This design was run with modified .lib files in place of the original ASAP7 PDK's. Gate delays, capacitances and power were changed (see the excerpt below), so these are not the results of the original ASAP7. The PDK's .lef, .gds and wire RC files are unchanged.

<file path="src/rtl/tx_pkg.sv">
// rtl/tx_pkg.sv - shared formats, mapping and limits for the transmit polyphase shaper
package tx_pkg;

    localparam int OS       = 4;
    localparam int NBAUD    = 6;
    localparam int NUM_COEF = OS * NBAUD;

    localparam int NBT_COEF = 10;
    localparam int NBF_COEF = 7;

    // Worst case is NBAUD full-scale taps of either sign.
    localparam int NBT_ACC  = NBT_COEF + 1 + $clog2(NBAUD);
    localparam int NBF_ACC  = NBF_COEF;

    localparam int NBT_OUT  = 8;
    localparam int NBF_OUT  = 7;

    localparam int PH_W     = $clog2(OS);
    localparam int IDX_W    = $clog2(NUM_COEF);

    // QPSK mapping: this bit value means -1, the other means +1.
    localparam logic SYM_BIT_NEG = 1'b1;

    // Output saturation limits in S(NBT_OUT,NBF_OUT) integer units.
    localparam int SAT_MAX = (1 << (NBT_OUT - 1)) - 1;
    localparam int SAT_MIN = -(1 << (NBT_OUT - 1));

    // 1.0 in the coefficient format.
    localparam int COEF_ONE = 1 << NBF_COEF;

    // Idle coefficient bank: a delta at the filter centre.
    function automatic logic signed [NBT_COEF-1:0] coef_reset(input int j);
        return (j == NUM_COEF / 2) ? NBT_COEF'(COEF_ONE) : '0;
    endfunction

endpackage

</file>
<file path="src/rtl/tx_polyphase_branch.sv">
// rtl/tx_polyphase_branch.sv - one rail: symbol shifter, sign-select adder, saturation, output register
module tx_polyphase_branch
    import tx_pkg::*;
(
    input  logic                       clk,
    input  logic                       reset_i,
    input  logic                       en_i,
    input  logic                       shift_i,
    input  logic                       sym_i,
    input  logic [PH_W-1:0]            phase_i,
    input  logic signed [NBT_COEF-1:0] coef_i [NUM_COEF],
    output logic [NBT_OUT-1:0]         data_o
);

    localparam int FSHIFT = NBF_ACC - NBF_OUT;
    localparam logic signed [NBT_ACC-1:0] ACC_MAX = NBT_ACC'(SAT_MAX);
    localparam logic signed [NBT_ACC-1:0] ACC_MIN = NBT_ACC'(SAT_MIN);

    logic [NBAUD-1:0]          valid_q, valid_d;
    logic [NBAUD-1:0]          neg_q, neg_d;
    logic [NBT_OUT-1:0]        data_q, data_d;
    logic signed [NBT_ACC-1:0] acc;
    logic signed [NBT_ACC-1:0] aligned;

    // Shifter: empty while idle, shift a new symbol into slot 0 on capture.
    always_comb begin
        valid_d = valid_q;
        neg_d   = neg_q;
        if (!en_i) begin
            valid_d = '0;
        end else if (shift_i) begin
            valid_d = {valid_q[NBAUD-2:0], 1'b1};
            neg_d   = {neg_q[NBAUD-2:0], (sym_i == SYM_BIT_NEG)};
        end
    end

    // Polyphase sum: slot k uses tap phase + OS*k, added or subtracted by its sign.
    always_comb begin
        logic signed [NBT_COEF-1:0] c;
        logic signed [NBT_ACC-1:0]  tap;
        c   = '0;
        tap = '0;
        acc = '0;
        for (int k = 0; k < NBAUD; k++) begin
            c   = coef_i[IDX_W'(k * OS) + IDX_W'(phase_i)];
            tap = {{(NBT_ACC - NBT_COEF){c[NBT_COEF-1]}}, c};
            if (valid_q[k]) begin
                acc = neg_q[k] ? (acc - tap) : (acc + tap);
            end
        end
    end

    // Fraction alignment then clamp to the output range.
    always_comb begin
        aligned = acc >>> FSHIFT;
        data_d  = aligned[NBT_OUT-1:0];
        if (aligned > ACC_MAX) begin
            data_d = NBT_OUT'(SAT_MAX);
        end else if (aligned < ACC_MIN) begin
            data_d = NBT_OUT'(SAT_MIN);
        end
    end

    // State and output register; the output holds while idle.
    always_ff @(posedge clk) begin
        if (reset_i) begin
            valid_q <= '0;
            neg_q   <= '0;
            data_q  <= '0;
        end else begin
            valid_q <= valid_d;
            neg_q   <= neg_d;
            if (en_i) begin
                data_q <= data_d;
            end
        end
    end

    assign data_o = data_q;

endmodule

</file>
<file path="src/rtl/tx_polyphase_shaper.sv">
// rtl/tx_polyphase_shaper.sv - I/Q polyphase pulse-shaping interpolator, one sample per clock
module tx_polyphase_shaper
    import tx_pkg::*;
(
    input  logic                         clk,
    input  logic                         i_reset,
    input  logic                         i_en_tx,
    input  logic                         i_sym_I,
    input  logic                         i_sym_Q,
    input  logic [NUM_COEF*NBT_COEF-1:0] i_coeffs,
    input  logic                         i_load_coef,
    output logic                         o_sym_req,
    output logic [NBT_OUT-1:0]           o_data_I,
    output logic [NBT_OUT-1:0]           o_data_Q,
    output logic                         o_valid
);

    localparam logic [PH_W-1:0] PH_LAST = PH_W'(OS - 1);

    logic [PH_W-1:0]            phase_q, phase_d;
    logic signed [NBT_COEF-1:0] coef_q  [NUM_COEF];
    logic signed [NBT_COEF-1:0] coef_d  [NUM_COEF];
    logic signed [NBT_COEF-1:0] coef_in [NUM_COEF];
    logic                       valid_q;

    // A symbol is taken on the edge that closes the last phase.
    assign o_sym_req = i_en_tx && (phase_q == PH_LAST);

    // Unpack the flat coefficient bus, h[j] in slice j.
    always_comb begin
        for (int j = 0; j < NUM_COEF; j++) begin
            coef_in[j] = i_coeffs[j*NBT_COEF +: NBT_COEF];
        end
    end

    // Phase counter and coefficient bank: idle parks both, otherwise count and load.
    always_comb begin
        phase_d = phase_q;
        coef_d  = coef_q;
        if (!i_en_tx) begin
            phase_d = PH_LAST;
            for (int j = 0; j < NUM_COEF; j++) begin
                coef_d[j] = coef_reset(j);
            end
        end else begin
            phase_d = o_sym_req ? '0 : (phase_q + PH_W'(1));
            if (i_load_coef) begin
                coef_d = coef_in;
            end
        end
    end

    // Shared control registers.
    always_ff @(posedge clk) begin
        if (i_reset) begin
            phase_q <= PH_LAST;
            valid_q <= 1'b0;
            for (int j = 0; j < NUM_COEF; j++) begin
                coef_q[j] <= coef_reset(j);
            end
        end else begin
            phase_q <= phase_d;
            valid_q <= i_en_tx;
            coef_q  <= coef_d;
        end
    end

    assign o_valid = valid_q;

    tx_polyphase_branch u_branch_i (
        .clk     (clk),
        .reset_i (i_reset),
        .en_i    (i_en_tx),
        .shift_i (o_sym_req),
        .sym_i   (i_sym_I),
        .phase_i (phase_q),
        .coef_i  (coef_q),
        .data_o  (o_data_I)
    );

    tx_polyphase_branch u_branch_q (
        .clk     (clk),
        .reset_i (i_reset),
        .en_i    (i_en_tx),
        .shift_i (o_sym_req),
        .sym_i   (i_sym_Q),
        .phase_i (phase_q),
        .coef_i  (coef_q),
        .data_o  (o_data_Q)
    );

endmodule
</file>
<file path="config.mk">
export PLATFORM = asap7
export DESIGN_NAME = tx_polyphase_shaper
export DESIGN_NICKNAME = d
export VERILOG_FILES = /design/src/rtl/tx_pkg.sv /design/src/rtl/tx_polyphase_branch.sv /design/src/rtl/tx_polyphase_shaper.sv
export SDC_FILE = /design/constraint.sdc
export NUM_CORES = 1
export LEC_CHECK = 0
export ABC_AREA = 1
export BUFFER_PORTS_ARGS = -buffer_cell BUFx2_ASAP7_75t_R
export CORE_UTILIZATION = 59
export CORNER = TC
export DETAILED_ROUTE_END_ITERATION = 8
export PLACE_DENSITY = 0.85
export REMOVE_ABC_BUFFERS = 1
export SYNTH_ARGS = -nofsm -noshare
export SYNTH_HDL_FRONTEND = slang
export SYNTH_SLANG_ARGS = --single-unit
export TC_NLDM_LIB_FILES = /design/modified/asap7sc7p5t_AO_RVT_TT_nldm_211120.lib /design/modified/asap7sc7p5t_INVBUF_RVT_TT_nldm_220122.lib /design/modified/asap7sc7p5t_OA_RVT_TT_nldm_211120.lib /design/modified/asap7sc7p5t_SIMPLE_RVT_TT_nldm_211120.lib /design/modified/asap7sc7p5t_SEQ_RVT_TT_nldm_220123.lib
</file>
<file path="constraint.sdc">
# times in ps, capacitances in fF
create_clock -name clk -period 1305 [get_ports clk]
set_input_delay 261 -clock clk [delete_from_list [all_inputs] [get_ports clk]]
set_output_delay 261 -clock clk [all_outputs]
set_load 0.5 [all_outputs]
</file>
<file path="asap7_excerpts/config.mk">
# From asap7/config.mk (excerpt)
# The design's config.mk overrides what is set with ?=.
export DONT_USE_CELLS          = *x1p*_ASAP7* *xp*_ASAP7*
export DONT_USE_CELLS          += SDF* ICG*
export IO_PLACER_H             ?= M4
export IO_PLACER_V             ?= M5
export MIN_ROUTING_LAYER       ?= M2
export MIN_CLK_ROUTING_LAYER   ?= M4
export MAX_ROUTING_LAYER       ?= M7
</file>
<file path="asap7_excerpts/tech.lef">
# From asap7/lef/asap7_tech_1x_201209.lef (excerpt)
LAYER M2
  TYPE ROUTING ;
  DIRECTION HORIZONTAL ;
  WIDTH 0.018 ;
  PITCH 0.045 0.036 ;
END M2
LAYER M3
  TYPE ROUTING ;
  DIRECTION VERTICAL ;
  PITCH 0.036 ;
  WIDTH 0.018 ;
END M3
LAYER M4
  TYPE ROUTING ;
  DIRECTION HORIZONTAL ;
  PITCH 0.048 ;
  WIDTH 0.024 ;
END M4
LAYER M5
  TYPE ROUTING ;
  DIRECTION VERTICAL ;
  PITCH 0.048 ;
  WIDTH 0.024 ;
END M5
LAYER M6
  TYPE ROUTING ;
  DIRECTION HORIZONTAL ;
  PITCH 0.064 ;
  WIDTH 0.032 ;
END M6
LAYER M7
  TYPE ROUTING ;
  DIRECTION VERTICAL ;
  PITCH 0.064 ;
  WIDTH 0.032 ;
  TYPE ROUTING ;
  DIRECTION VERTICAL ;
END M7
# From asap7/lef/asap7sc7p5t_28_R_1x_220121a.lef (excerpt)
SITE asap7sc7p5t
  CLASS CORE ;
  SIZE 0.054 BY 0.270 ;
END asap7sc7p5t
</file>
<file path="asap7_excerpts/setRC.tcl">
# From asap7/setRC.tcl (excerpt)
# Resistance in kohm and capacitance in fF, per um of wire. Final timing uses extracted values instead.
set_layer_rc -layer M2 -resistance 4.62311E-02 -capacitance 1.84542E-01
set_layer_rc -layer M3 -resistance 3.63251E-02 -capacitance 1.53955E-01
set_layer_rc -layer M4 -resistance 2.03083E-02 -capacitance 1.89434E-01
set_layer_rc -layer M5 -resistance 1.93005E-02 -capacitance 1.71593E-01
set_layer_rc -layer M6 -resistance 1.18619E-02 -capacitance 1.76146E-01
set_layer_rc -layer M7 -resistance 1.25311E-02 -capacitance 1.47030E-01
set_wire_rc -signal -resistance 3.23151E-02 -capacitance 1.73323E-01
set_wire_rc -clock -resistance 5.13971E-02 -capacitance 1.44549E-01
</file>
<file path="asap7_excerpts/modified/cells.lib">
/* modified .lib: these are not the original PDK's values */
/* Excerpt of the modified library that the flow read. Cells: for some kinds of gate, the type with
   the most instances after synthesis of run 1. Some cells of the worst setup path after layout of
   run 1 are included. Some of that path's arcs have their delay table, with only the index points
   near the path's slews and loads. Where several tables fit an arc's edges, the slowest sets its
   delay; tables that set no delay on this path are left out. The other tables are samples, cut to
   their first index points. Units and nominal conditions, the same in each file, are given once.
   Everything else is left out. */
/* /design/modified/asap7sc7p5t_AO_RVT_TT_nldm_211120.lib (modified) */
library (asap7sc7p5t_AO_RVT_TT_nldm_211120) {
  delay_model : table_lookup;
  capacitive_load_unit (1,ff);
  leakage_power_unit : "1pW";
  time_unit : "1ps";
  voltage_unit : "1V";
  nom_voltage : 0.7;
  lu_table_template (delay_template_7x7_x1) {
    variable_1 : input_net_transition;
    variable_2 : total_output_net_capacitance;
  }
  cell (AO21x1_ASAP7_75t_R) {
    area : 0.08748;
    leakage_power () {
      value : 129.826;
    }
    pin (Y) {
      direction : output;
      function : "(A1 * A2) + (B)";
      timing () {
        related_pin : "B";
        timing_sense : positive_unate;
        timing_type : combinational;
        when : "(!A1 * A2)";
        cell_fall (delay_template_7x7_x1) {
          index_1 ("20, 40");
          index_2 ("1.44, 2.88");
          values ( \
            "29.8605, 35.5545", \
            "34.6411, 40.4276" \
          );
        }
      }
    }
    pin (A1) {
      direction : input;
      capacitance : 0.589387;
    }
    pin (A2) {
      direction : input;
      capacitance : 0.604221;
    }
    pin (B) {
      direction : input;
      capacitance : 0.604981;
    }
  }
}
/* /design/modified/asap7sc7p5t_INVBUF_RVT_TT_nldm_220122.lib (modified) */
library (asap7sc7p5t_INVBUF_RVT_TT_nldm_211120) {
  lu_table_template (delay_template_7x7_x1) {
    variable_1 : input_net_transition;
    variable_2 : total_output_net_capacitance;
  }
  cell (BUFx2_ASAP7_75t_R) {
    area : 0.0729;
    leakage_power () {
      value : 98.2267;
    }
    pin (Y) {
      direction : output;
      function : "A";
    }
    pin (A) {
      direction : input;
      capacitance : 0.518251;
    }
  }
  cell (BUFx3_ASAP7_75t_R) {
    area : 0.08748;
    pin (Y) {
      direction : output;
      function : "A";
      timing () {
        related_pin : "A";
        timing_sense : positive_unate;
        timing_type : combinational;
        cell_rise (delay_template_7x7_x1) {
          index_1 ("40, 80");
          index_2 ("23.04, 46.08, 92.16");
          values ( \
            "36.6819, 56.7436, 96.9896", \
            "41.4757, 61.5835, 101.862" \
          );
        }
      }
    }
    pin (A) {
      direction : input;
      capacitance : 0.610702;
    }
  }
  cell (INVx1_ASAP7_75t_R) {
    area : 0.04374;
    leakage_power () {
      value : 25.0678;
    }
    pin (Y) {
      direction : output;
      function : "!A";
      timing () {
        related_pin : "A";
        timing_sense : negative_unate;
        timing_type : combinational;
        cell_rise (delay_template_7x7_x1) {
          index_1 ("10, 20");
          index_2 ("0.72, 1.44, 2.88");
          values ( \
            "9.4823, 12.6613, 18.8711", \
            "12.6366, 16.6428, 23.0694" \
          );
        }
      }
    }
    pin (A) {
      direction : input;
      capacitance : 0.638526;
    }
  }
}
/* /design/modified/asap7sc7p5t_OA_RVT_TT_nldm_211120.lib (modified) */
library (asap7sc7p5t_OA_RVT_TT_nldm_211120) {
  lu_table_template (delay_template_7x7_x1) {
    variable_1 : input_net_transition;
    variable_2 : total_output_net_capacitance;
  }
  power_lut_template (power_template_7x7_x1) {
    variable_1 : input_transition_time;
    variable_2 : total_output_net_capacitance;
  }
  cell (OA21x2_ASAP7_75t_R) {
    area : 0.10206;
    leakage_power () {
      value : 176.044;
    }
    pin (Y) {
      direction : output;
      function : "(A1 * B) + (A2 * B)";
      timing () {
        related_pin : "B";
        timing_sense : positive_unate;
        timing_type : combinational;
        when : "(A1 * !A2)";
        cell_rise (delay_template_7x7_x1) {
          index_1 ("10, 20");
          index_2 ("1.44, 2.88, 5.76, 11.52");
          values ( \
            "20.8787, 24.2238, 30.0415, 40.7785", \
            "22.9615, 26.3013, 32.1083, 42.8453" \
          );
        }
      }
      internal_power () {
        related_pin : "B";
        when : "(!A1 * A2)";
        rise_power (power_template_7x7_x1) {
          index_1 ("5, 10, 20");
          index_2 ("1.44, 2.88, 5.76");
          values ( \
            "0.224838, 0.235703, 0.246727", \
            "0.220045, 0.230582, 0.241888", \
            "0.214628, 0.219506, 0.231785" \
          );
        }
      }
    }
    pin (A1) {
      direction : input;
      capacitance : 0.538043;
    }
    pin (A2) {
      direction : input;
      capacitance : 0.567344;
    }
    pin (B) {
      direction : input;
      capacitance : 0.555474;
    }
  }
}
/* /design/modified/asap7sc7p5t_SIMPLE_RVT_TT_nldm_211120.lib (modified) */
library (asap7sc7p5t_SIMPLE_RVT_TT_nldm_211120) {
  lu_table_template (delay_template_7x7_x1) {
    variable_1 : input_net_transition;
    variable_2 : total_output_net_capacitance;
  }
  power_lut_template (power_template_7x7_x1) {
    variable_1 : input_transition_time;
    variable_2 : total_output_net_capacitance;
  }
  cell (AND2x2_ASAP7_75t_R) {
    area : 0.08748;
    leakage_power () {
      value : 115.335;
    }
    pin (Y) {
      direction : output;
      function : "(A * B)";
      timing () {
        related_pin : "A";
        timing_sense : positive_unate;
        timing_type : combinational;
        cell_rise (delay_template_7x7_x1) {
          index_1 ("5, 10, 20");
          index_2 ("1.44, 2.88");
          values ( \
            "21.9762, 26.0286", \
            "23.3461, 27.3862", \
            "25.9569, 29.9901" \
          );
        }
      }
    }
    pin (A) {
      direction : input;
      capacitance : 0.463993;
    }
    pin (B) {
      direction : input;
      capacitance : 0.505269;
    }
  }
  cell (FAx1_ASAP7_75t_R) {
    area : 0.20412;
    leakage_power () {
      value : 190.97;
    }
    pin (CON) {
      direction : output;
      function : "(!A * !B) + (!A * !CI) + (!B * !CI)";
      timing () {
        related_pin : "A";
        timing_sense : negative_unate;
        timing_type : combinational;
        when : "(!B * CI)";
        cell_fall (delay_template_7x7_x1) {
          index_1 ("20, 40");
          index_2 ("0.72, 1.44");
          values ( \
            "17.0282, 20.8628", \
            "20.7466, 25.0248" \
          );
        }
      }
    }
    pin (SN) {
      direction : output;
      function : "(A * B * !CI) + (A * !B * CI) + (!A * B * CI) + (!A * !B * !CI)";
    }
    pin (A) {
      direction : input;
      capacitance : 1.8635;
    }
    pin (B) {
      direction : input;
      capacitance : 2.03664;
    }
    pin (CI) {
      direction : input;
      capacitance : 1.52435;
    }
  }
  cell (NAND2x1_ASAP7_75t_R) {
    area : 0.08748;
    leakage_power () {
      value : 75.7255;
    }
    pin (Y) {
      direction : output;
      function : "(!A) + (!B)";
      timing () {
        related_pin : "B";
        timing_sense : negative_unate;
        timing_type : combinational;
        cell_rise (delay_template_7x7_x1) {
          index_1 ("10, 20, 40, 80");
          index_2 ("0.72, 1.44, 2.88");
          values ( \
            "9.75552, 12.6419, 18.2806", \
            "12.7761, 16.1087, 21.7454", \
            "17.0649, 21.6118, 28.6908", \
            "23.1866, 29.4686, 39.0586" \
          );
        }
      }
      internal_power () {
        related_pin : "B";
        rise_power (power_template_7x7_x1) {
          index_1 ("5, 10");
          index_2 ("0.72, 1.44, 2.88");
          values ( \
            "0.193895, 0.201608, 0.207855", \
            "0.186267, 0.19231, 0.1993" \
          );
        }
      }
    }
    pin (A) {
      direction : input;
      capacitance : 1.00008;
    }
    pin (B) {
      direction : input;
      capacitance : 1.00023;
    }
  }
  cell (NOR2x1_ASAP7_75t_R) {
    area : 0.08748;
    leakage_power () {
      value : 55.8027;
    }
    pin (Y) {
      direction : output;
      function : "(!A * !B)";
      timing () {
        related_pin : "B";
        timing_sense : negative_unate;
        timing_type : combinational;
        cell_fall (delay_template_7x7_x1) {
          index_1 ("40, 80, 160");
          index_2 ("0.72, 1.44");
          values ( \
            "15.2783, 19.5744", \
            "20.1884, 25.9605", \
            "26.9752, 34.8514" \
          );
        }
      }
    }
    pin (A) {
      direction : input;
      capacitance : 1.1816;
    }
    pin (B) {
      direction : input;
      capacitance : 1.20027;
    }
  }
  cell (OR2x2_ASAP7_75t_R) {
    area : 0.08748;
    leakage_power () {
      value : 160.699;
    }
    pin (Y) {
      direction : output;
      function : "(A) + (B)";
      timing () {
        related_pin : "A";
        timing_sense : positive_unate;
        timing_type : combinational;
        cell_rise (delay_template_7x7_x1) {
          index_1 ("5, 10, 20");
          index_2 ("1.44, 2.88");
          values ( \
            "17.9425, 21.2142", \
            "19.6533, 22.9404", \
            "22.9188, 26.1636" \
          );
        }
      }
    }
    pin (A) {
      direction : input;
      capacitance : 0.587792;
    }
    pin (B) {
      direction : input;
      capacitance : 0.604086;
    }
  }
  cell (XNOR2x2_ASAP7_75t_R) {
    area : 0.16038;
    pin (Y) {
      direction : output;
      function : "(A * B) + (!A * !B)";
      timing () {
        related_pin : "A";
        timing_sense : negative_unate;
        timing_type : combinational;
        when : "!B";
        cell_fall (delay_template_7x7_x1) {
          index_1 ("5, 10, 20");
          index_2 ("1.44, 2.88, 5.76");
          values ( \
            "31.3948, 34.7726, 40.281", \
            "32.9528, 36.3296, 41.8373", \
            "35.8415, 39.2041, 44.717" \
          );
        }
      }
    }
    pin (A) {
      direction : input;
      capacitance : 1.17691;
    }
    pin (B) {
      direction : input;
      capacitance : 1.13782;
    }
  }
  cell (XOR2x2_ASAP7_75t_R) {
    area : 0.16038;
    leakage_power () {
      value : 143.577;
    }
    pin (Y) {
      direction : output;
      function : "(A * !B) + (!A * B)";
    }
    pin (A) {
      direction : input;
      capacitance : 1.11421;
    }
    pin (B) {
      direction : input;
      capacitance : 1.17616;
    }
  }
}
/* /design/modified/asap7sc7p5t_SEQ_RVT_TT_nldm_220123.lib (modified) */
library (asap7sc7p5t_SEQ_RVT_TT_nldm_220123) {
  lu_table_template (delay_template_7x7) {
    variable_1 : input_net_transition;
    variable_2 : total_output_net_capacitance;
  }
  power_lut_template (passive_power_template_7x1) {
    variable_1 : input_transition_time;
  }
  cell (DFFHQNx1_ASAP7_75t_R) {
    area : 0.2916;
    leakage_power () {
      value : 156.221;
    }
    pin (QN) {
      direction : output;
      function : "IQN";
    }
    pin (CLK) {
      direction : input;
      capacitance : 0.43201;
      internal_power () {
        when : "(!D * !QN)";
        fall_power (passive_power_template_7x1) {
          index_1 ("5, 10");
          values ( \
            "0.499238, 0.496252" \
          );
        }
      }
    }
    pin (D) {
      direction : input;
      capacitance : 0.508528;
    }
    ff (IQN,IQNN) {
      clocked_on : "CLK";
      next_state : "!D";
    }
  }
  cell (DFFHQNx3_ASAP7_75t_R) {
    area : 0.32076;
    pin (QN) {
      direction : output;
      function : "IQN";
      timing () {
        related_pin : "CLK";
        timing_sense : non_unate;
        timing_type : rising_edge;
        cell_fall (delay_template_7x7) {
          index_1 ("10, 20");
          index_2 ("5.76, 11.52");
          values ( \
            "67.3674, 77.3514", \
            "70.1627, 80.1473" \
          );
        }
      }
    }
    pin (CLK) {
      direction : input;
      capacitance : 0.432488;
    }
    pin (D) {
      direction : input;
      capacitance : 0.508399;
    }
    ff (IQN,IQNN) {
      clocked_on : "CLK";
      next_state : "!D";
    }
  }
}
</file>
(results with the modified .lib)
* Word level (Yosys, flattened, before mapping)
Index checks and enable logic that the tools add are counted.
Operators by class: $add $sub $neg 27, equal/unequal tests 1, bitwise gates (word level) 7, reductions and logical operators 3, multiply operators 0, muxes and demuxes 47, div/mod/pow operators 0, shift-type cells 0, magnitude comparators 10
Operator list (count):
- two-way mux 14 bit | 24
- binary-select mux 10 bit (select 5 bit) | 6
- adder 14 x 10 -> 14 bit | 10
- subtractor 14 x 10 -> 14 bit | 10
- two-way mux 10 bit | 12
- greater-or-equal comparator 6 bit (second input constant) | 6
- two-way mux 8 bit | 4
- NOT 5 -> 6 bit | 5
- greater-than comparator 14 x 8 -> 1 bit (second input constant) | 2
- less-than comparator 14 x 8 -> 1 bit (second input constant) | 2
- subtractor 1 x 10 -> 11 bit (first input constant) | 1
- adder 4 x 2 -> 5 bit (first input constant) | 2
- adder 5 x 2 -> 5 bit (first input constant) | 2
- NOT 2 -> 6 bit | 1
- adder 3 x 2 -> 4 bit (first input constant) | 1
- adder 2 x 1 -> 2 bit (second input constant) | 1
- equality test 2 bit (second input constant) | 1
- two-way mux 2 bit | 1
- AND reduction 2 bit | 1
- OR reduction 2 bit | 1
- logical AND 1 bit | 1
- NOT 1 bit | 1
Word-level totals: output and inout port bits 18, memories 0, register bits 283, word-level logic and storage cells 127, input bits 246, bits in read-only memories 0, bits in writable memories 0, latch bits 0

* Logic depth before layout (Yosys ltp)
Gate-level depths: netlist of run 1.
word-level depth 25, depth in mapped cells 52, gate-level depth less buffers 50

* Cells and area by module
A second synthesis of run 1 with hierarchy kept.
Second synthesis, totals: cells, all modules 3787, area, all modules 414.509 µm²
Modules (own cells, without submodules):
- tx_polyphase_shaper | times used 1, seq. area each 70.859 µm², area each 160.715 µm², cells an instance 1294
- tx_polyphase_branch (u_branch_i) | times used 1, seq. area each 5.832 µm², area each 130.272 µm², cells an instance 1283
- tx_polyphase_branch (u_branch_q) | times used 1, seq. area each 5.832 µm², area each 123.522 µm², cells an instance 1210

* Least setup slack after synthesis of run 1
OpenSTA, ideal clock, no wires.
path kind reg2reg, start point register phase_q[0], end point register u_branch_q.data_q[0], in the netlist u_branch_q.data_o[0], data required time 1292.0 ps, stages on the path, launching flop included 46, slack 130.8 ps, period minus slack after synthesis 1174.2 ps, setup time 13.0 ps, arrival time 1161.2 ps, path buffers 1, cell sequence DFFHQNx1 -> BUFx12f -> INVx8 -> NOR2x1 -> OAI21x1 -> NAND2x2 -> INVx1 -> AO21x1 -> AO21x1 -> FAx1 -> INVx1 -> FAx1 -> NOR2x1 -> AO21x1 -> FAx1 -> INVx1 -> FAx1 -> FAx1 -> [10 not listed] -> OAI21x1 -> INVx2 -> OAI21x1 -> NOR2x1 -> AOI21x1 -> AND2x2 -> AO221x1 -> INVx1 -> FAx1 -> OR2x2 -> OAI21x1 -> NOR2x1 -> NAND2x1 -> OAI21x1 -> NAND2x1 -> INVx1 -> OAI21x1 -> INVx2
On the way: word-level cells in the longest chain between the ends 25, elaborated cells on any way between the ends 56, classes of those cells add/sub: 16; order compare: 2; mux: 32; bitwise: 6
Ends and longest elaborated chain:
- from (decl) | RTL line tx_polyphase_shaper.sv:20 | logic [PH_W-1:0] phase_q, phase_d;
- from (signal assigned) | RTL line tx_polyphase_shaper.sv:62 | phase_q <= phase_d;
- NOT 2 -> 6 bit (not written as such) | RTL line tx_polyphase_branch.sv:45 | c = coef_i[IDX_W'(k * OS) + IDX_W'(phase_i)];
- binary-select mux 10 bit (select 5 bit) | RTL line tx_polyphase_branch.sv:45
- two-way mux 10 bit (not written as such) (2 in a row) | RTL line tx_polyphase_branch.sv:45
- subtractor 1 x 10 -> 11 bit | RTL line tx_polyphase_branch.sv:48 | acc = neg_q[k] ? (acc - tap) : (acc + tap);
- two-way mux 14 bit | RTL line tx_polyphase_branch.sv:48
- two-way mux 14 bit | RTL line tx_polyphase_branch.sv:47 | if (valid_q[k]) begin
- adder 14 x 10 -> 14 bit or subtractor 14 x 10 -> 14 bit (tied branches) | RTL line tx_polyphase_branch.sv:48
- two-way mux 14 bit | RTL line tx_polyphase_branch.sv:48
- [8 not listed]
- two-way mux 14 bit | RTL line tx_polyphase_branch.sv:48
- two-way mux 14 bit | RTL line tx_polyphase_branch.sv:47
- adder 14 x 10 -> 14 bit or subtractor 14 x 10 -> 14 bit (tied branches) | RTL line tx_polyphase_branch.sv:48
- two-way mux 14 bit | RTL line tx_polyphase_branch.sv:48
- two-way mux 14 bit (*) | RTL line tx_polyphase_branch.sv:47
- less-than comparator 14 x 8 -> 1 bit | RTL line tx_polyphase_branch.sv:59 | end else if (aligned < ACC_MIN) begin
- two-way mux 8 bit | RTL line tx_polyphase_branch.sv:59
- two-way mux 8 bit (*) | RTL line tx_polyphase_branch.sv:57 | if (aligned > ACC_MAX) begin
- to (signal assigned) | RTL line tx_polyphase_branch.sv:74 | data_q <= data_d;
- to (decl) | RTL line tx_polyphase_branch.sv:21 | logic [NBT_OUT-1:0] data_q, data_d;
Every way passes the cells marked *; elsewhere a longest branch is shown, timed or not. The select of a mux whose other input is x is not followed. A chain may end at the register's enable or synchronous reset.

* Final worst setup path of run 1
start point register phase_q[0], end point register u_branch_q.data_q[6], in the netlist u_branch_q.data_o[6]
The elaborated chain is that of the path after synthesis.

* Use of the excerpt's cells after synthesis of run 1
Instances and area:
- NAND2x1 | count 399, area 34.905 µm²
- INVx1 | count 398, area 17.409 µm²
- OA21x2 | count 390, area 39.803 µm²
- DFFHQNx1 | count 277, area 80.773 µm²
- AO21x1 | count 227, area 19.858 µm²
- NOR2x1 | count 190, area 16.621 µm²
- BUFx2 | count 183, area 13.341 µm²
- XOR2x2 | count 138, area 22.132 µm²
- AND2x2 | count 55, area 4.811 µm²
- XNOR2x2 | count 36, area 5.774 µm²
- FAx1 | count 34, area 6.940 µm²
- OR2x2 | count 27, area 2.362 µm²
- BUFx3 | count 4, area 0.350 µm²
- other types (29) | count 607, area 73.687 µm²
- all cells | count 2965, area 338.766 µm²

* Worst setup path after layout of run 1, arc by arc
Loads are pin plus wire capacitance. Wire resistance can move a delay away from a plain table lookup.
Start of the path: path kind reg2reg, clock arrival at the launching flip-flop 58.5 ps
Arc by arc:
- DFFHQNx3 | timing arc CLK to QN, edge in and out rise to fall, input wire delay 0.0 ps, slew at the input 11.9 ps, fanout 2, output load 6.21 fF, cell delay 68.6 ps
- INVx8 | timing arc A to Y, edge in and out fall to rise, input wire delay 0.2 ps, slew at the input 34.6 ps, fanout 36, output load 35.13 fF, cell delay 30.3 ps
- BUFx3 | timing arc A to Y, edge in and out rise to rise, input wire delay 13.1 ps, slew at the input 68.0 ps, fanout 29, output load 28.12 fF, cell delay 30.1 ps
- NOR2x1 | timing arc B to Y, edge in and out rise to fall, input wire delay 16.2 ps, slew at the input 81.1 ps, fanout 1, output load 1.06 fF, cell delay 23.0 ps
- OAI21x1 | timing arc A2 to Y, edge in and out fall to rise, input wire delay 0.1 ps, slew at the input 24.4 ps, fanout 1, output load 0.66 fF, cell delay 13.4 ps
- OA21x2 | timing arc B to Y, edge in and out rise to rise, input wire delay 0.1 ps, slew at the input 18.7 ps, fanout 6, output load 8.14 fF, cell delay 36.0 ps
- XOR2x2 | timing arc B to Y, edge in and out rise to rise, input wire delay 0.6 ps, slew at the input 38.5 ps, fanout 2, output load 1.80 fF, cell delay 28.9 ps
- AO21x1 | timing arc A1 to Y, edge in and out rise to rise, input wire delay 0.1 ps, slew at the input 13.6 ps, fanout 2, output load 3.43 fF, cell delay 32.4 ps
- FAx1 | timing arc B to CON, edge in and out rise to fall, input wire delay 0.4 ps, slew at the input 38.8 ps, fanout 2, output load 1.95 fF, cell delay 30.6 ps
- FAx1 | timing arc CON to SN, edge in and out fall to rise, input wire delay 0.0 ps, slew at the input 36.7 ps, fanout 1, output load 1.26 fF, cell delay 22.6 ps
- NOR2x1 | timing arc B to Y, edge in and out rise to fall, input wire delay 0.1 ps, slew at the input 45.3 ps, fanout 1, output load 0.73 fF, cell delay 16.0 ps
- AO21x1 | timing arc B to Y, edge in and out fall to fall, input wire delay 0.1 ps, slew at the input 24.2 ps, fanout 2, output load 2.86 fF, cell delay 36.3 ps
- [26 not listed]
- INVx1 | timing arc A to Y, edge in and out fall to rise, input wire delay 0.1 ps, slew at the input 15.3 ps, fanout 1, output load 1.98 fF, cell delay 17.1 ps
- FAx1 | timing arc A to CON, edge in and out rise to fall, input wire delay 0.1 ps, slew at the input 23.4 ps, fanout 2, output load 1.43 fF, cell delay 21.5 ps
- AO21x1 | timing arc A2 to Y, edge in and out fall to fall, input wire delay 0.1 ps, slew at the input 34.3 ps, fanout 1, output load 0.66 fF, cell delay 28.8 ps
- INVx1 | timing arc A to Y, edge in and out fall to rise, input wire delay 0.0 ps, slew at the input 11.9 ps, fanout 1, output load 0.70 fF, cell delay 10.0 ps
- OA21x2 | timing arc B to Y, edge in and out rise to rise, input wire delay 0.1 ps, slew at the input 10.9 ps, fanout 1, output load 1.33 fF, cell delay 20.8 ps
- XNOR2x2 | timing arc A to Y, edge in and out rise to fall, input wire delay 0.1 ps, slew at the input 11.3 ps, fanout 3, output load 3.04 fF, cell delay 36.9 ps
- NAND2x1 | timing arc B to Y, edge in and out fall to rise, input wire delay 0.2 ps, slew at the input 16.4 ps, fanout 2, output load 2.09 fF, cell delay 17.3 ps
- OAI21x1 | timing arc B to Y, edge in and out rise to fall, input wire delay 0.3 ps, slew at the input 27.7 ps, fanout 3, output load 2.97 fF, cell delay 19.8 ps
- NAND2x1 | timing arc B to Y, edge in and out fall to rise, input wire delay 0.3 ps, slew at the input 24.9 ps, fanout 1, output load 0.70 fF, cell delay 13.7 ps
- INVx1 | timing arc A to Y, edge in and out rise to fall, input wire delay 0.1 ps, slew at the input 14.4 ps, fanout 1, output load 1.24 fF, cell delay 11.7 ps
- OAI21x1 | timing arc A2 to Y, edge in and out fall to rise, input wire delay 0.1 ps, slew at the input 13.2 ps, fanout 1, output load 1.52 fF, cell delay 14.3 ps
- INVx2 | timing arc A to Y, edge in and out rise to fall, input wire delay 0.2 ps, slew at the input 32.4 ps, fanout 1, output load 0.64 fF, cell delay 9.9 ps
End of the path: arrival time 1308.9 ps, data required time 1353.4 ps, slack 44.5 ps

(results with the modified .lib)
==> impl_metrics.toml, run 1 <==
[yosys]
syn-cell-area_um2 = 338.8
postSynthAreaPerCell_um2 = 0.1143
ys_seq_area_share_pct = 23.84
synth_cells = 2965
ys_ff_latch = 277
synthDistinctLibCells = 42
yosysWarnings = 1

[pwr]
power.total_w = 0.0009728
comb_power_share_pct = 57.3
peakVddDrop_mv = 1.119
switching_share_pct = 38.96
internal_power_w = 0.0005935
p_sw_w = 0.0003790
seqPwrFrac_pct = 25.2
leakage_nw = 261.2
pwr-share-clk_pct = 17.5
p_per_area_mw_per_mm2 = 2711

[critical_path]
cp_slowest_cell = "DFFHQNx3"
r2r_start = "phase_q[0]"
crit_fanout = 36
crit_required_ps = 1353
cp_slowest_stage_delay_ps = 69
crit_type = "flop to flop"
start_kind = "flop"
cp.arrival_ps = 1309
crit_path_start = "phase_q[0]"
crit_top_cell = "FAx1"
endpoint_kind = "flop"

[clock_tree]
clock_path_buffers = 3
cts_htree_levels = 1
numCtsBuffers = 17
cts_sinks = 277
cts-root-buf = "BUFx8"
clkLatencyLatePin_ps = 58
path_clk_slew_ps = 12
cts_tree = "built"

[placed_design]
io_buffers = 263
gp_congestion = 0.5838
dp_hpwl_um = 5588
post_dp_cell_area_um2 = 351.1

[floorplanning]
die_w_um = 25.96
dieArea_um2 = 674.0
fp.dieH_um = 25.96
io_pins = 264
rows = 88
start_util_pct = 59.60
core_region_area_um2 = 568.4

[sta]
worst_pin_slew_ps = 349.6
report.final.setup_viol = 0
clock_skew_ps = 7.294
period_minus_slack_ps = 1260
slew_viol_final = 40
fmax_mhz = 793.4
period_share_pct = 96.59
max_slew_margin_pct = -9.265
hold_violations = 0

[finish]
syn2layout_area_growth_pct = 5.905
n_antenna_cell = 0
layout-drive-gt1-share_pct = 37.54
final_net_count = 3373
final_core_util_pct = 63.12
final.fill_count = 2928
final_cell_area_um2 = 358.8

[route]
dr_wl_m4_um = 621
viasPerCell = 7.562
vias = 24797
wl_m2_um = 2443
ant_nets = 0
post_drt_wl_per_cell_um = 2.178
wl_m3_um = 3812
drc = 0
dr.pass1.iters = 4
routed_wl_um = 7142
drt_iter0_drc = 646

[global_routing]
grt_use_total_pct = 12.49
grt_overflow = 0
grt_max_degree = 153
grt_pass1_vias = 23695
grt_pass1_wl_um = 11230

[hold_path]
worstHoldStart = "coef_q[117]"
hold_class = "flop to flop"

[outcome]
outcome = "complete, but fails checks"
violations = "slew limit"

[run]
drv_cap = 0
-- repair_timing --
action / 4_1_cts / 5_1_grt
gates resized for setup: 0 / 0
hold endpoints to repair: 0 / 0
setup endpoints to repair: 7 / 7
pin swaps: 4 / 6
hold buffers: 0 / 0
setup buffers: 3 / 6
-- synthesized netlist by cell type (all sizes together) --
library cell | count | area (um^2)
AO22 | 13 | 1.706
AND3 | 14 | 1.225
XNOR2 | 41 | 6.648
NAND3 | 20 | 3.470
XOR2 | 143 | 23.01
NOR2 | 198 | 17.79
AO221 | 5 | 0.7290
BUF | 193 | 14.89
AOI21 | 67 | 7.815
OAI21 | 243 | 28.34
MAJ | 30 | 3.937
DFFHQN | 277 | 80.77
OR4 | 1 | 0.1021
AO21 | 229 | 20.06
OR3 | 10 | 0.8748
AOI22 | 26 | 3.791
INV | 416 | 18.62
NAND2 | 405 | 35.78
OR2 | 27 | 2.362
AO32 | 1 | 0.1166
AOI221 | 2 | 0.4082
OA21 | 390 | 39.80
NOR3 | 1 | 0.1604
AND2 | 56 | 4.957
OAI22 | 4 | 0.5832
OA211 | 119 | 13.88
FA | 34 | 6.940
-- registers in the layout (all words and copies together) (netlist names) --
name                count
u_branch_i.neg_q        6
o_valid                 1
u_branch_q.data_o       8
u_branch_q.neg_q        6
u_branch_i.data_o       8
u_branch_i.valid_q      6
phase_q                 2
coef_q                240
-- metal layers --
| metal | share of wire, % | track usage, % | vias to the layer above |
|---|---|---|---|
| M2 | 34 | 26.71 | 13546 |
| M7 | 0 | 0 | - |
| M6 | 0 | 0 | 0 |
| M5 | 3.7 | 2.746 | 0 |
| M1 | - | - | 9821 |
| M4 | 8.7 | 2.207 | 217 |
| M3 | 53 | 28.33 | 1213 |
-- final timing paths --
kind / endpoint / slack, ps / depth (start not counted)
worst min register to register: coef_q[117] / 62 / 2
worst max-delay path: u_branch_q.data_o[6] / 45 / 45
worst min-delay path: coef_q[117] / 62 / 2
worst max register to register: u_branch_q.data_o[6] / 45 / 45
-- final cells by class --
cell class | instances | area [um^2] | share of cell area, %
clock buffers | 24 | 5.978 | 1.666
flip-flops and latches | 277 | 80.80 | 22.52
multi-input cells | 2079 | 224.5 | 62.57
clock inverters | 5 | 0.4228 | 0.1179
well taps | 176 | 5.132 | 1.430
inverters | 416 | 18.66 | 5.202
repair buffers | 302 | 23.28 | 6.490
-- worst max-delay path, delay by kind of cell (launching register included) --
family	cells	cell delay (ps)
DFF	1	69
xor gates and xnor gates	2	66
buffers and inverters	11	207
adders and majority gates	10	347
and+or+nand+nor	8	172
AOI/OAI and AO/OA	14	354
-- kinds of logic (layout without fill, tap and decap cells) --
family / Yosys count / count (layout) / synth area share (%)
AOI/OAI and AO/OA: 1099 / 1099 / 34.61
xor gates and xnor gates: 184 / 184 / 8.754
adders and majority gates: 64 / 64 / 3.211
buffers and inverters: 609 / 747 / 9.890
DFF: 277 / 277 / 23.84
and+or+nand+nor: 732 / 732 / 19.69
-- placed cells by master, fill, tap and decap left out, types with 5 or more instances in the layout --
master,Yosys,layout
INVx1,398,397
BUFx8,0,5
AOI21x1,67,67
OR2x2,27,27
DFFHQNx1,277,276
FAx1,34,34
AO21x1,227,227
AO221x1,5,5
XOR2x2,138,138
BUFx16f,0,15
NAND2x1,399,399
OA211x2,119,119
NAND3x1,18,18
AND3x1,14,14
BUFx2,183,267
OAI21x1,243,243
NOR2x1,190,190
OR3x1,10,10
MAJx2,30,30
INVx2,14,16
AO22x1,13,13
OA21x2,390,390
XOR2x1,5,5
BUFx3,4,33
XNOR2x2,36,36
NOR2x2,8,8
NAND2x2,6,6
AOI22x1,26,26
XNOR2x1,5,5
AND2x2,55,55
-- per-stage QoR --
step	setup WS [ps]	setup TNS [ps]	hold slack, ps	cells
2_1_floorplan	-325.0	-34841	59.42	2772
3_3_place_gp	27.50	0	61.75	3240
3_5_place_dp	-13.15	-23.15	61.56	3240
4_1_cts	13.37	0	61.77	3272
5_1_grt	-0.3236	-0.3236	64.67	3279
6_report	44.53	0	61.63	3279
-- power by group through the flow --
stage	clock, W	combinational (W)	sequential, W
floorplan	0	0.000508	0.000252
global placement	0	0.000540	0.000250
detailed placement	0	0.000550	0.000250
CTS	0.000171	0.000553	0.000245
global route	0.000178	0.000578	0.000245
finish	0.000170	0.000558	0.000245
(Power assumes the default switching activity.)
==> run 2: changes to the inputs <==
--- a/config.mk
+++ b/config.mk
@@ -10,6 +10,7 @@
 export CORE_UTILIZATION = 59
 export CORNER = TC
 export DETAILED_ROUTE_END_ITERATION = 8
+export MAX_ROUTING_LAYER = M5
 export PLACE_DENSITY = 0.85
 export REMOVE_ABC_BUFFERS = 1
 export SYNTH_ARGS = -nofsm -noshare
(results with the modified .lib)
==> run 2 against run 1 <==
The run still ends with slew limit unresolved. Power increased by 0.31%. Maximum frequency decreased by 0.50%. Clock-buffer cell count unchanged. Via count down 1.2%. Sequential power hardly changed. Critical path depth is 1 higher. Largest cell class unchanged.
==> impl_metrics.toml, run 2 (synthesized netlist as in run 1, its figures left out) <==
[sta]
hold_violations = 0
clock_skew_ps = 8.278
worst_pin_slew_ps = 335.5
period_minus_slack_ps = 1267
period_share_pct = 97.07
setup_ws_ps = 38.22
report.final.setup_viol = 0
whs_ps = 62.17
fin_tns_setup_ps = 0
fmax_mhz = 789.4
max_slew_margin_pct = -4.849
slew_viol_final = 38

[floorplanning]
core_region_area_um2 = 568.4
io_pins = 264
dieArea_um2 = 674.0
fp.dieH_um = 25.96
start_util_pct = 59.60
rows = 88
die_w_um = 25.96

[critical_path]
crit_family = "adder cells"
cp_slowest_stage_delay_ps = 68
r2r_end = "u_branch_q.data_o[6]"
crit_top_cell = "FAx1"
start_kind = "flop"
r2r_start = "phase_q[0]"
cp.arrival_ps = 1315
worst-path-buf-inv = 11
crit_type = "flop to flop"
crit_required_ps = 1353
cp_slowest_cell = "DFFHQNx3"
endpoint_kind = "flop"
reg2reg_slack_ps = 38
r2r_cells = 46
crit_fanout = 79

[clock_tree]
clkLatencyLatePin_ps = 59
path_clk_slew_ps = 10
cts_htree_levels = 1
clock_path_buffers = 3
cts_tree = "built"
cts-root-buf = "BUFx8"
numCtsBuffers = 17
cts_sinks = 277
cts_resized = 0

[route]
ant_nets = 0
viasPerCell = 7.472
drt_iter0_drc = 581
routed_wl_um = 7075
post_drt_wl_per_cell_um = 2.158
drc = 0
dr.pass1.iters = 4
vias = 24493

[finish]
largest_reg_flops = 240
syn2layout_area_growth_pct = 6.021
layout-drive-gt1-share_pct = 37.52
stdcell_count = 3278
final_cell_mix = "NAND2x1, INVx1, OA21x2"
n_antenna_cell = 0
max_flop_register = "coef_q"
final_common_cell = "NAND2x1"
final_net_count = 3372
final.fill_count = 2935

[placed_design]
dp.cells = 3237
gp_congestion = 0.6439
io_buffers = 263
post-place-ws_ps = -5.773
dp_hpwl_um = 5516

[hold_path]
worstHoldStart = "coef_q[117]"
holdPathEnd = "coef_q[117]"
hold_path_depth = 2
hold_class = "flop to flop"

[global_routing]
grt_use_total_pct = 16.21
grt_overflow = 0
grt_max_degree = 248
grt_pass1_wl_um = 11210
grt_pass1_vias = 23401

[outcome]
outcome = "complete, but fails checks"
violations = "slew limit"

[pwr]
leakage_nw = 261.6
p_per_area_mw_per_mm2 = 2717
peakVddDrop_mv = 1.068

[run]
drv_cap = 0
## run 2: cell count changes in the layout (fill, tap and decap cells not counted)
| cell | previous run | this run |
|---|---|---|
| BUFx3 | 33 | 32 |
| BUFx16f | 15 | 16 |
| BUFx10 | 1 | 2 |
| BUFx6f | 4 | 3 |
| CKINVDCx8 | 0 | 1 |
| BUFx2 | 267 | 266 |
| INVx8 | 2 | 1 |
## run 2: per-stage QoR
stage               instance area (um^2)  total power (W)  utilization, %
finish                             359.2        0.0009758           63.19
CTS                                357.9        0.0009721           62.96
floorplan                          323.9        0.0007593               -
global route                       359.2         0.001006           63.19
global placement                   350.9        0.0007895           61.74
detailed placement                 350.9        0.0008000           61.74
## run 2: metal layers
layer / track usage, % / wire, um / vias to the layer above
M1: - / - / 9816
M6: - / 0 / 0
M5: 2.328 / 234 / 0
M7: - / 0 / -
M2: 27.39 / 2515 / 13250
M3: 28.35 / 3749 / 1230
M4: 1.651 / 575 / 197
## run 2: worst register-to-register path: cells and delay by family (launching register included)
family / cells / stage delay, ps
xor gates and xnor gates: 2 / 69
and+or+nand+nor: 9 / 235
AOI/OAI and AO/OA: 13 / 314
DFF: 1 / 68
adders and majority gates: 11 / 386
buffers and inverters: 11 / 186
## run 2: how the worst max path moves through the flow
stage	startpoint	end	slack, ps	cells past startpoint
after floorplan	phase_q[0]	u_branch_q.data_o[0]	-325	42
after global placement	phase_q[0]	u_branch_q.data_o[0]	27	44
after detailed placement	phase_q[0]	u_branch_q.data_o[6]	-6	44
after CTS	phase_q[0]	u_branch_q.data_o[6]	5	44
after global routing	phase_q[0]	u_branch_q.data_o[0]	-6	46
final	phase_q[0]	u_branch_q.data_o[6]	38	46
## run 2: timing repair
item	CTS	global route
endpoints found under the hold margin	0	0
hold buffers	0	0
setup buffers	1	10
setup endpoints to repair	2	7
pin swaps	2	10
## run 2: final cells by class
class	instances	area, um^2	area share [%]
tap	176	5.132	1.429
sequential	277	80.80	22.50
clock inverter	5	0.5978	0.1664
inverter	416	18.66	5.196
multi-input combinational	2079	224.5	62.50
clock buffer	24	6.226	1.733
timing repair buffer	301	23.26	6.475
## run 2: report_power, final
group	internal, W	leakage, nW	total, W	switching (W)
combinational	0.000273	212	0.000557	0.000283
sequential	0.000235	42.1	0.000245	0.00000937
clock	0.0000883	7.14	0.000174	0.0000860
total	0.000597	262	0.000976	0.000378
==> run 3: changes to the inputs <==
--- a/config.mk
+++ b/config.mk
@@ -7,12 +7,13 @@
 export LEC_CHECK = 0
 export ABC_AREA = 1
 export BUFFER_PORTS_ARGS = -buffer_cell BUFx2_ASAP7_75t_R
-export CORE_UTILIZATION = 59
+export CORE_UTILIZATION = 50
 export CORNER = TC
 export DETAILED_ROUTE_END_ITERATION = 8
 export MAX_ROUTING_LAYER = M5
-export PLACE_DENSITY = 0.85
+export PLACE_DENSITY = 0.75
 export REMOVE_ABC_BUFFERS = 1
+export SLEW_MARGIN = 20
 export SYNTH_ARGS = -nofsm -noshare
 export SYNTH_HDL_FRONTEND = slang
 export SYNTH_SLANG_ARGS = --single-unit
(results with the modified .lib)
==> run 3 against run 2 <==
The run now ends clean. Final cell count is 2.3% higher. Routed wire length grew 2.4%. Global-route usage fell by 2.1 points. Sequential share of layout area fell by 0.20 points. Sequential power hardly changed. Critical path type unchanged. Critical endpoint is now u_branch_q.data_o[2].
==> impl_metrics.toml, run 3 (synthesized netlist as in run 1, its figures left out) <==
[floorplanning]
fp.dieH_um = 28.03
start_util_pct = 50.32
core_region_area_um2 = 673.2
rows = 96
io_pins = 264
die_w_um = 28.03
dieArea_um2 = 785.6

[finish]
largest_reg_flops = 240
final_net_count = 3382
multiInputGateArea_um2 = 224.5
final_cell_area_um2 = 362.4
final_common_cell = "NAND2x1"
n_antenna_cell = 0
syn2layout_area_growth_pct = 6.981
final_cell_mix = "NAND2x1, INVx1, OA21x2"
ff_latch_area_um2 = 80.80
max_flop_register = "coef_q"
final.fill_count = 3539
layout-drive-gt1-share_pct = 37.74

[critical_path]
cp.arrival_ps = 1281
r2r_end = "u_branch_q.data_o[2]"
start_kind = "flop"
r2r_cells = 43
reg2reg_slack_ps = 66
crit_fanout = 27
cp_slowest_cell = "DFFHQNx3"
r2r_start = "phase_q[0]"
crit_top_cell = "FAx1"
endpoint_kind = "flop"
crit_type = "flop to flop"
cp_slowest_stage_delay_ps = 75
crit_required_ps = 1347

[route]
dr.pass1.iters = 4
drt_iter0_drc = 613
post_drt_wl_per_cell_um = 2.159
routed_wl_um = 7242
ant_nets = 0
viasPerCell = 7.276
drc = 0
vias = 24403

[pwr]
p_per_area_mw_per_mm2 = 2680
peakVddDrop_mv = 1.327
leakage_nw = 263.1
power.total_w = 0.0009712

[placed_design]
io_buffers = 263
post_dp_cell_area_um2 = 353.8
gp_congestion = 0.6488
dp_hpwl_um = 5724

[sta]
clock_skew_ps = 6.331
period_share_pct = 94.97
report.final.setup_viol = 0
slew_viol_final = 0
worst_pin_slew_ps = 312.9
rsz0062_at_grt = "no"
period_minus_slack_ps = 1239
max_slew_margin_pct = 2.208
fmax_mhz = 806.9
hold_violations = 0

[clock_tree]
numCtsBuffers = 17
holdBufCountCts = 0
cts_htree_levels = 1
clock_path_buffers = 3
cts_sinks = 277
clkLatencyLatePin_ps = 58
path_clk_slew_ps = 11
cts_tree = "built"
cts-root-buf = "BUFx8"
cts_resized = 0

[global_routing]
grt_pass1_vias = 23212
grt_overflow = 0
grt_use_total_pct = 14.12
grt_pass1_wl_um = 11420
grt_max_degree = 145

[outcome]
outcome = "completed"

[run]
drv_cap = 0

[hold_path]
holdPathEnd = "u_branch_i.data_o[1]"
worstHoldStart = "u_branch_i.data_o[1]"
hold_path_depth = 3
hold_class = "flop to flop"
==> run 3: final cells by class <==
class / count / area share (%)
clock buffer: 22 / 1.597
sequential: 277 / 22.30
tap: 241 / 1.939
multi-input combinational: 2079 / 61.94
clock inverter: 8 / 0.2414
timing repair buffer: 311 / 6.835
inverter: 416 / 5.149
==> run 3: worst max-delay path by stage <==
stage | start | endpoint | cells after the start
2_1_floorplan | phase_q[0] | u_branch_q.data_o[0] | 42
3_3_place_gp | phase_q[0] | u_branch_q.data_o[0] | 43
3_5_place_dp | phase_q[0] | u_branch_q.data_o[0] | 43
4_1_cts | phase_q[0] | u_branch_q.data_o[0] | 43
5_1_grt | phase_q[0] | u_branch_q.data_o[3] | 42
6_report | phase_q[0] | u_branch_q.data_o[2] | 43
==> run 3: worst max-delay path, delay by kind of cell, from the launching register on <==
family | cells | cell delay [ps]
flip-flops | 1 | 75
AO/OA/AOI/OAI | 15 | 364
adder cells (fa/ha/maj) | 10 | 390
AND/OR/NAND/NOR | 9 | 193
buffers and inverters | 9 | 192
==> run 3: routing by layer <==
layer / share of wire (%) / vias up / wire length (um) / global-route usage [%]
M1: - / 9840 / - / -
M2: 38 / 13381 / 2757 / 24.82
M3: 52 / 1008 / 3782 / 23.92
M4: 7.1 / 174 / 517 / 1.678
M5: 2.6 / 0 / 186 / 1.791
M6: 0 / 0 / 0 / -
M7: 0 / - / 0 / -
==> run 3: through the flow <==
stage	setup TNS (ps)	setup WS [ps]	cells	util (%)	hold slack, ps
2_1_floorplan	-34841	-325.0	2772	-	59.42
3_3_place_gp	0	20.31	3309	52.49	61.25
3_5_place_dp	-8.976	-4.685	3310	52.56	62.04
4_1_cts	0	11.37	3341	53.56	62.04
5_1_grt	0	10.34	3354	53.83	65.21
6_report	0	65.68	3354	53.83	61.46
==> run 3: report_power, final <==
part | switching [W] | leakage [nW] | internal, W
sequential | 0.00000918 | 42.1 | 0.000236
clock | 0.0000873 | 6.77 | 0.0000833
combinational | 0.000282 | 214 | 0.000274
==> run 3: what timing repair did <==
item | 4_1_cts | 5_1_grt
endpoints found under the setup margin | 2 | 7
setup buffers | 1 | 11
pin swaps | 2 | 4
endpoints found under the hold margin | 0 | 0
